--- src/rtl/riscv_v_pkg.sv ---
// Shared types and constants for the vector load/store unit.
// Holds bus geometry, the LSU state encoding and the beat-selection helper.
package riscv_v_pkg;

    localparam int RISCV_V_MEM_BEAT_WIDTH = 32;
    localparam int RISCV_V_MEM_NUM_BEATS  = 4;

    typedef enum logic [1:0] {
        IDLE = 2'd0,
        REQ  = 2'd1,
        WAIT = 2'd2
    } lsu_state_t;

    // Lowest pending beat index; beats are issued in ascending order.
    function automatic logic [1:0] first_beat(input logic [3:0] pend);
        logic [1:0] idx;
        priority casez (pend)
            4'b???1: idx = 2'd0;
            4'b??10: idx = 2'd1;
            4'b?100: idx = 2'd2;
            default: idx = 2'd3;
        endcase
        return idx;
    endfunction

endpackage

--- src/rtl/riscv_v_lsu_byte_mask.sv ---
// Active-byte mask of a 16-byte vector register for unit-stride access.
// A byte is active when it lies in [vstart*eb, min(vl*eb, 16)).
module riscv_v_lsu_byte_mask
    import riscv_v_pkg::*;
(
    input  logic [2:0]  sew,
    input  logic [6:0]  vl,
    input  logic [6:0]  vstart,
    output logic [15:0] byte_mask
);

    logic [15:0] eb;
    logic [15:0] lo;
    logic [15:0] hi_raw;
    logic [15:0] hi;

    always_comb begin
        eb     = 16'd1 << sew;
        lo     = 16'(vstart) * eb;
        hi_raw = 16'(vl) * eb;
        hi     = (hi_raw > 16'd16) ? 16'd16 : hi_raw;
        for (int i = 0; i < 16; i++) begin
            byte_mask[i] = (16'(i) >= lo) && (16'(i) < hi);
        end
    end

endmodule

--- src/rtl/riscv_v_lsu.sv ---
// Vector memory stage: unit-stride loads/stores split into 32-bit bus beats,
// non-memory results forwarded to write-back with one cycle of latency.
module riscv_v_lsu
    import riscv_v_pkg::*;
#(
    parameter int BEAT_WIDTH = 32
) (
    input  logic                    clk,
    input  logic                    rst,
    input  logic                    clear_pipe,
    input  logic                    valid_exe,
    input  logic                    is_load_exe,
    input  logic                    is_store_exe,
    input  logic [31:0]             addr_exe,
    input  logic [127:0]            store_data_exe,
    input  logic [127:0]            alu_result_exe,
    input  logic [15:0]             rf_wr_en_exe,
    input  logic [4:0]              rf_wr_addr_exe,
    input  logic [8:0]              vtype_exe,
    input  logic [6:0]              vl_exe,
    input  logic [6:0]              vstart_exe,
    output logic [15:0]             rf_wr_en_mem,
    output logic [4:0]              rf_wr_addr_mem,
    output logic [127:0]            rf_wr_data_mem,
    output logic                    lsu_stall,
    output logic                    misaligned_err,
    output logic                    mem_req,
    output logic                    mem_we,
    output logic [31:0]             mem_addr,
    output logic [BEAT_WIDTH-1:0]   mem_wdata,
    output logic [BEAT_WIDTH/8-1:0] mem_be,
    input  logic                    mem_gnt,
    input  logic                    mem_rvalid,
    input  logic [BEAT_WIDTH-1:0]   mem_rdata,
    output lsu_state_t              state_dbg
);

    // Bus handshake: a request is presented with mem_req=1 and held unchanged
    // until the cycle mem_gnt=1; a granted load then waits for exactly one
    // mem_rvalid pulse before the next request, so one transaction is in flight.

    lsu_state_t state_q, state_d;

    logic [31:0]           base_q;
    logic [127:0]          sdata_q;
    logic [127:0]          ldata_q;
    logic [15:0]           mask_q;
    logic [3:0]            pend_q;
    logic                  is_store_q;
    logic [4:0]            dest_q;

    logic [15:0]           new_mask;
    logic [3:0]            new_pend;
    logic                  accept;
    logic                  is_mem;
    logic                  misaligned;
    logic                  mem_go;
    logic [1:0]            cur;
    logic [3:0]            cur_oh;
    logic                  more;
    logic [BEAT_WIDTH/8-1:0] cur_be;
    logic [BEAT_WIDTH-1:0] cur_word;
    logic [127:0]          ldata_merged;
    logic                  unused_vtype;

    assign unused_vtype = ^{vtype_exe[8:6], vtype_exe[2:0]};

    riscv_v_lsu_byte_mask u_byte_mask (
        .sew       (vtype_exe[5:3]),
        .vl        (vl_exe),
        .vstart    (vstart_exe),
        .byte_mask (new_mask)
    );

    always_comb begin
        accept     = (state_q == IDLE) && valid_exe && !clear_pipe;
        is_mem     = is_load_exe || is_store_exe;
        misaligned = (addr_exe[1:0] != 2'b00);
        for (int k = 0; k < RISCV_V_MEM_NUM_BEATS; k++) begin
            new_pend[k] = |new_mask[4*k +: 4];
        end
        mem_go   = accept && is_mem && !misaligned && (new_pend != 4'd0);
        cur      = first_beat(pend_q);
        cur_oh   = 4'b0001 << cur;
        more     = |(pend_q & ~cur_oh);
        cur_be   = mask_q[4*int'(cur) +: 4];
        cur_word = sdata_q[32*int'(cur) +: BEAT_WIDTH];
        ldata_merged = ldata_q;
        for (int b = 0; b < BEAT_WIDTH/8; b++) begin
            if (cur_be[b]) begin
                ldata_merged[32*int'(cur) + 8*b +: 8] = mem_rdata[8*b +: 8];
            end
        end
    end

    always_ff @(posedge clk) begin
        if (rst) begin
            state_q <= IDLE;
        end else begin
            state_q <= state_d;
        end
    end

    always_comb begin
        state_d = state_q;
        unique case (state_q)
            IDLE:    if (mem_go) state_d = REQ;
            REQ:     if (mem_gnt) state_d = is_store_q ? (more ? REQ : IDLE) : WAIT;
            WAIT:    if (mem_rvalid) state_d = more ? REQ : IDLE;
            default: state_d = IDLE;
        endcase
    end

    always_comb begin
        state_dbg = state_q;
        mem_req   = (state_q == REQ);
        mem_we    = (state_q == REQ) && is_store_q;
        mem_addr  = (state_q == REQ) ? (base_q + {28'd0, cur, 2'b00}) : 32'd0;
        mem_be    = (state_q == REQ) ? cur_be : '0;
        mem_wdata = ((state_q == REQ) && is_store_q) ? cur_word : '0;
        lsu_stall = (state_q == REQ) || (state_q == WAIT);
    end

    always_ff @(posedge clk) begin
        if (rst) begin
            base_q         <= '0;
            sdata_q        <= '0;
            ldata_q        <= '0;
            mask_q         <= '0;
            pend_q         <= '0;
            is_store_q     <= 1'b0;
            dest_q         <= '0;
            rf_wr_en_mem   <= '0;
            rf_wr_addr_mem <= '0;
            rf_wr_data_mem <= '0;
            misaligned_err <= 1'b0;
        end else begin
            rf_wr_en_mem   <= '0;
            rf_wr_addr_mem <= '0;
            rf_wr_data_mem <= '0;
            misaligned_err <= 1'b0;
            unique case (state_q)
                IDLE: begin
                    if (accept) begin
                        if (!is_mem) begin
                            rf_wr_en_mem   <= rf_wr_en_exe;
                            rf_wr_addr_mem <= rf_wr_addr_exe;
                            rf_wr_data_mem <= alu_result_exe;
                        end else if (misaligned) begin
                            misaligned_err <= 1'b1;
                        end else begin
                            // An op with no active bytes latches here but never leaves IDLE.
                            base_q     <= addr_exe;
                            sdata_q    <= store_data_exe;
                            mask_q     <= new_mask;
                            pend_q     <= new_pend;
                            is_store_q <= is_store_exe;
                            dest_q     <= rf_wr_addr_exe;
                            ldata_q    <= '0;
                        end
                    end
                end
                REQ: begin
                    if (mem_gnt && is_store_q) begin
                        pend_q <= pend_q & ~cur_oh;
                    end
                end
                WAIT: begin
                    if (mem_rvalid) begin
                        ldata_q <= ldata_merged;
                        pend_q  <= pend_q & ~cur_oh;
                        if (!more) begin
                            rf_wr_en_mem   <= mask_q;
                            rf_wr_addr_mem <= dest_q;
                            rf_wr_data_mem <= ldata_merged;
                        end
                    end
                end
                default: ;
            endcase
        end
    end

endmodule

--- config.mk ---
export PLATFORM = ihp-sg13g2
export DESIGN_NAME = riscv_v_lsu
export DESIGN_NICKNAME = d
export VERILOG_FILES = /design/src/rtl/riscv_v_pkg.sv /design/src/rtl/riscv_v_lsu_byte_mask.sv /design/src/rtl/riscv_v_lsu.sv
export SDC_FILE = /design/constraint.sdc
export NUM_CORES = 1
export LEC_CHECK = 0
export BUFFER_PORTS_ARGS = -buffer_cell sg13g2_buf_2
export CORE_MARGIN = 24
export CORE_UTILIZATION = 40
export CTS_CLUSTER_SIZE = 4
export DETAILED_ROUTE_END_ITERATION = 8
export PLACE_DENSITY = 0.72
export SLEW_MARGIN = 0
export SYNTH_ARGS = -nofsm -noshare
export SYNTH_HDL_FRONTEND = slang
export SYNTH_SLANG_ARGS = --single-unit
--- constraint.sdc ---
create_clock -name clk -period 1.59 [get_ports clk]
set_input_delay 0.0795 -clock clk [delete_from_list [all_inputs] [get_ports clk]]
set_output_delay 0.0795 -clock clk [all_outputs]
set_load 0.01 [all_outputs]
==> results of run 1 <==
## metrics by stage
| step | TNS, ps | cell area, um^2 |
|---|---|---|
| finish | -6020 | 67900 |
| global route | -11000 | 67900 |
| CTS | -6040 | 67300 |
| detailed placement | -693 | 53500 |
| global placement | -100 | 53500 |
| floorplan | 0 | 46900 |
## worst paths after layout
path / from / end / slack, ps / cells after the start
setup / recovery: base_q[17] / mem_addr[31] / -370 / 9
hold reg to reg: sdata_q[69] / sdata_q[69] / 290 / 2
setup reg to reg: pend_q[0] / rf_wr_data_mem[52] / 50 / 10
hold / removal: clear_pipe / misaligned_err / 50 / 4
## routing by layer
metal / up-vias / GRT usage (%)
Metal5: - / 0
Metal1: 12700 / -
Metal4: 21 / 0.784
Metal3: 1091 / 20.6
Metal2: 12400 / 32.3
## final cells by class
cell class	instances	area [um^2]	area share [%]
tie	466	3380	4.98
timing repair buffer	1349	15000	22.1
sequential	466	22800	33.7
inverter	23	129	0.190
multi-input combinational	2008	18500	27.2
clock inverter	1	7.26	0.0107
clock buffer	177	8030	11.8
## cells in the mapped netlist (all sizes together)
cell type / instances / share of area [%]
nand2b: 15 / 0.31
or4: 2 / 0.067
dfrbpq: 466 / 52
a21o: 2 / 0.058
nor2b: 47 / 0.98
and2: 26 / 0.54
nand3b: 2 / 0.058
nor4: 7 / 0.23
a221oi: 8 / 0.27
xor2: 2 / 0.067
nor2: 268 / 4.5
or2: 10 / 0.21
nand4: 9 / 0.23
o21ai: 23 / 0.48
xnor2: 25 / 0.83
or3: 4 / 0.12
and3: 4 / 0.12
a21oi: 432 / 9.0
buf: 293 / 5.5
mux4: 1 / 0.088
nand3: 92 / 1.9
tiehi: 1 / 0.017
and4: 3 / 0.10
nand2: 712 / 12
a22oi: 179 / 4.5
mux2: 115 / 4.8
nor3: 20 / 0.45
inv: 23 / 0.29
## flip-flops by register name, indices dropped and copies added, names as in the netlist, 5 cells and up
name and flops:
ldata_q 128, rf_wr_data_mem 128, sdata_q 128, base_q 32, mask_q 16, rf_wr_en_mem 16
dest_q 5, rf_wr_addr_mem 5
## cell families (layout without fill, tap and decap cells)
group	Yosys count	after routing	share of synthesized area, %
AO/OA/AOI/OAI	644	644	14.3
XOR/XNOR	27	27	0.901
buffers and inverters	316	1550	5.78
flip-flops	466	466	52.5
multiplexers	116	116	4.88
other	1	466	0.0167
AND/OR/NAND/NOR	1221	1221	21.7
## worst min-delay path: cells and delay by family
family	cells	cell delay, ps
and+or+nand+nor	3	260
buffers and inverters	1	50
## what timing repair did
item / 4_1_cts / 5_1_grt
hold buffers: 318 / 1
setup buffers: 26 / 14
resized for setup: 92 / 108
endpoints found under the setup margin: 81 / 374
endpoints found under the hold margin: 321 / 1
pin swaps: 21 / 29
## layout by cell type (no fill, tap or decap), drive strengths merged, types with 3 or more instances in the layout
master,instances
nor3,20
nor2b,47
nand4,9
inv,24
mux2,115
or3,4
xnor2,25
a221oi,8
o21ai,23
nand3,92
and4,3
dfrbpq,466
a22oi,179
and2,26
nor2,268
nor4,7
dlygate4sd3,319
tiehi,466
nand2b,15
or2,10
and3,4
buf,1207
a21oi,432
nand2,712
## where the power goes
group          switching (uW)  internal [uW]
Sequential               35.6          16000
Clock                    5700          16100
Combinational             877            919
==> impl_metrics.toml, run 1 <==
[detailed_routing]
wl_metal2_um = 74800
top_layer_used = "Metal5"
wl_metal4_um = 8340
wl_per_cell_um = 33.0
route.antenna.remaining_nets = 0
drc = 0
vias_per_cell = 5.83
drt-pass1-iter-count = 5
vias = 26200
wl_metal3_um = 64600
drt_iter0_markers = 1902
wirelength_um = 148000

[sta]
rsz0062_at_grt = "true"
setup_viol = 27
fanout_violations = 1
timing.hold.ws_ps = 51.2
finClkSkew_ps = 13.2
worstMarginPinSlew_ps = 313
slew_violations = 0
layout_min_cycle_time_ps = 1960
layout_setup_ws_ps = -368
finalHoldViolations = 0
fin_crit_sh_pct = 123
timing.fmax_ghz = 0.511
max_slew_margin_pct = 87.5

[placement]
port_buffers = 588
dp_hpwl_um = 103000
dp_cells = 3970
preCtsSetupSlack_ps = -85.4
gp_congestion = 0.640

[clock_tree]
clock_latency_ps = 400
clockBufferDepth = 4
clk_pin_slew_worst_paths_ps = 20
cts.sinks = 466
cts_root_buffer = "buf_16"
cts-buffers-inserted = 166
htreeDepth = 5
cts_tree = "done"

[synth]
ys_warn_count = 1
ys_ff_latch = 466
yosysSeqAreaShare_pct = 52.5
synth_cells = 2791
synth_cell_types = 34
synth_area_um2 = 43500
syn_area_per_cell_um2 = 15.6

[pwr]
p_per_area_nw_per_um2 = 585
p_leak_uw = 3.09
peakVddDrop_mv = 36.5
p_total_uw = 39700

[floorplanning]
die_w_um = 378
design.die.area_um2 = 143000
fp-row-count = 86
initial_core_util_pct = 40.6
tapCellCount = 0
io_pins = 595
coreArea_um2 = 107000
fp.dieH_um = 378

[setup_path]
cp-end-kind = "output port"
path_max_fanout = 4
critPathSlowestCell = "dfrbpq_1"
critPathBufInv = 2
crit_family = "simple AND/OR/NAND/NOR gates"
slowest_delay_ps = 210
cp_cell_sequence = "nand3_1 -> nor3_2 -> and4_1 -> nand4_1 -> nor4_2 -> nand3_1 -> buf_4 -> mux2_2 -> buf_8"
cp.arrival_ps = 1880
start_kind = "register"
critical_path_class = "reg2out"
critPathRequiredTime_ps = 1510
timing.critical_path.mode_cell = "nand3_1"

[finish]
nNetsFinal = 4852
fin_util_pct = 63.3
drive_above_1_share_pct = 22.4
nFillCells = 4982
n_antenna_cell = 0
stdcell_count = 4490
syn2layout_area_growth_pct = 55.9

[global_routing]
grt_pass1_wl_um = 211000
grt_usage_pct = 13.1
overflow = 0
grt_pass1_vias = 25900
antenna_found_initial = 0
grt_max_degree = 17

[outcome]
status = "complete, but fails checks"
failed_checks = "fanout limit, setup timing"

[min_path]
worstHoldPathType = "in2reg"

[run]
maxCapViolations = 0
No activity file was read; power rests on OpenSTA's default activity.
==> run 2, diff against run 1 <==
Settings changed: PLACE_DENSITY 0.72 to 0.71, SETUP_SLACK_MARGIN set to 0.02, SYNTH_HIERARCHICAL set to 1.
==> impl_metrics.toml, run 2 <==
[detailed_routing]
wl_per_cell_um = 32.5
drc = 0
drt-pass1-iter-count = 5
wl_metal2_um = 75700
wl_metal3_um = 61100
vias = 26500
drt_iter0_markers = 2034
route.antenna.remaining_nets = 0
wl_metal4_um = 10900
wirelength_um = 148000
vias_per_cell = 5.81

[global_routing]
grt_max_degree = 17
grt_usage_pct = 12.8
overflow = 0
grt_pass1_wl_um = 210000
grt_pass1_vias = 26100
antenna_found_initial = 0

[synth]
synth_top_area_share_pct = 51.6
synthTopCellsByArea = "dfrbpq_1 52%, nand2_1 10%, a21oi_1 8.1%"
synth_area_um2 = 44200
ys_ff_latch = 466
synth_top_area_cell = "dfrbpq_1"
synth_most_common_cell = "nand2_1"
syn_area_per_cell_um2 = 15.9
ys_warn_count = 4
yosysSeqAreaShare_pct = 51.6
yosys-top-cells-count = "634 x nand2_1, 466 x dfrbpq_1, 394 x a21oi_1"
synth_cell_types = 42
synth_cells = 2785
synthFlopType = "dfrbpq_1"

[setup_path]
cp-end-kind = "output port"
cp.arrival_ps = 1700
ff2ff_path_depth = 9
critPathRequiredTime_ps = 1510
critical_path_class = "reg2out"
start_kind = "register"
path_max_fanout = 2
r2r_start = "pend_q[2]"
startpoint = "base_q[7]"

[floorplanning]
initial_core_util_pct = 40.5
coreArea_um2 = 109000
io_pins = 595
tapCellCount = 0
fp.dieH_um = 381
fp-row-count = 87
die_w_um = 381
design.die.area_um2 = 145000

[sta]
worstMarginPinSlew_ps = 472
finalHoldViolations = 0
timing.fmax_ghz = 0.561
fin_crit_sh_pct = 112
rsz0062_at_grt = "true"
finClkSkew_ps = 16.6
slew_violations = 0
layout_setup_ws_ps = -192
setup_viol = 24
fin_tns_setup_ps = -2840
layout_min_cycle_time_ps = 1780
fanout_violations = 1
max_slew_margin_pct = 81.2

[clock_tree]
clk_pin_slew_worst_paths_ps = 20
cts-buffers-inserted = 166
clockBufferDepth = 4
htreeDepth = 5
cts_tree = "done"
cts.sinks = 466
clock_latency_ps = 400
cts_root_buffer = "buf_16"

[pwr]
p_leak_uw = 3.16
peakVddDrop_mv = 14.6
p_per_area_nw_per_um2 = 573

[outcome]
failed_checks = "fanout limit, setup timing"
status = "complete, but fails checks"

[finish]
n_antenna_cell = 0
syn2layout_area_growth_pct = 57.0
reg_top3 = "ldata_q (128), rf_wr_data_mem (128), sdata_q (128)"
drive_above_1_share_pct = 23.3
mostFrequentLayoutCells = "644 x buf_2, 607 x nand2_1, 466 x tiehi"
nNetsFinal = 4925
final_common_cell = "buf_2"
nFillCells = 5064
final_area_um2 = 69400

[placement]
dp_hpwl_um = 100000
port_buffers = 588
gp_congestion = 0.603
placed_area_um2 = 53500

[run]
maxCapViolations = 0

[min_path]
hold_path_depth = 3
worstHoldPathType = "in2reg"
hold_start = "rst"
## run 2: changes by cell type in the layout (fill, tap and decap cells not counted), moves of 38 or more
cell     delta
a21oi_1    -58
nand2_1    -96
a22oi_1    -69
nor2_1     -51
and2_1     +96
o21ai_1    +97
inv_1      +38
a21o_1     +50
nand3_1    -38
buf_1      +70
## run 2: power breakdown
group	total (uW)	internal, uW	switching, uW
registers	16100	16100	41.8
logic	1960	1020	943
clock network	21700	16100	5570
total	39800	33200	6560
## run 2: layer usage
| metal | part of all wire [%] | global-route usage (%) |
|---|---|---|
| Metal3 | 41 | 19.0 |
| Metal5 | 0.26 | 0 |
| Metal2 | 51 | 32.7 |
| Metal4 | 7.4 | 1.18 |
## run 2: cells by family after synthesis
logic type | count (synthesis) | share of synthesized area, %
AO/OA/AOI/OAI | 687 | 15.1
XOR/XNOR | 4 | 0.131
buffers and inverters | 357 | 7.57
flip-flops | 466 | 51.6
multiplexers | 122 | 5.05
other | 1 | 0.0164
AND/OR/NAND/NOR | 1148 | 20.5
## run 2: critical path, stage by stage, from the launching register on
cell      delay (ps)
dfrbpq_2         180
nand3_1          150
nor2_2           120
buf_1             90
buf_1             80
buf_2            100
buf_8             70
buf_8             60
buf_8             60
buf_8             60
nand3b_1         130
a21oi_2           90
buf_2             90
## run 2: cell type report
| class | instances | area, um^2 | area share (%) |
|---|---|---|---|
| clock buffer | 177 | 8030 | 11.6 |
| clock inverter | 1 | 7.26 | 0.0105 |
| inverter | 63 | 365 | 0.525 |
| multi-input combinational | 1961 | 18700 | 26.9 |
| sequential | 466 | 22900 | 32.9 |
| tie | 466 | 3380 | 4.87 |
| timing repair buffer | 1429 | 16100 | 23.2 |
## run 2: path summary, 6_finish.rpt
path,endpoint,slack [ps]
min reg2reg,base_q[0],270
max reg2reg,rf_wr_data_mem[121],30
min,ldata_q[41],60
max,mem_addr[11],-190
## run 2: repair_timing
| action | 4_1_cts | 5_1_grt |
|---|---|---|
| hold buffers | 347 | 0 |
| pin swaps | 31 | 57 |
| setup buffers | 40 | 34 |
| endpoints found under the hold margin | 413 | 0 |
| setup endpoints to repair | 192 | 132 |
| gates resized for setup | 129 | 171 |
## run 2: through the flow
stage	cells	hold slack, ps	utilization, %	setup slack [ps]	power (uW)
floorplan	3250	175	-	26.0	16800
global placement	3972	240	49.0	-350	17400
detailed placement	3975	245	49.0	-407	17400
CTS	4534	12.7	62.4	-150	39500
global route	4563	27.0	63.6	-320	40600
finish	4563	63.6	63.6	-192	39800
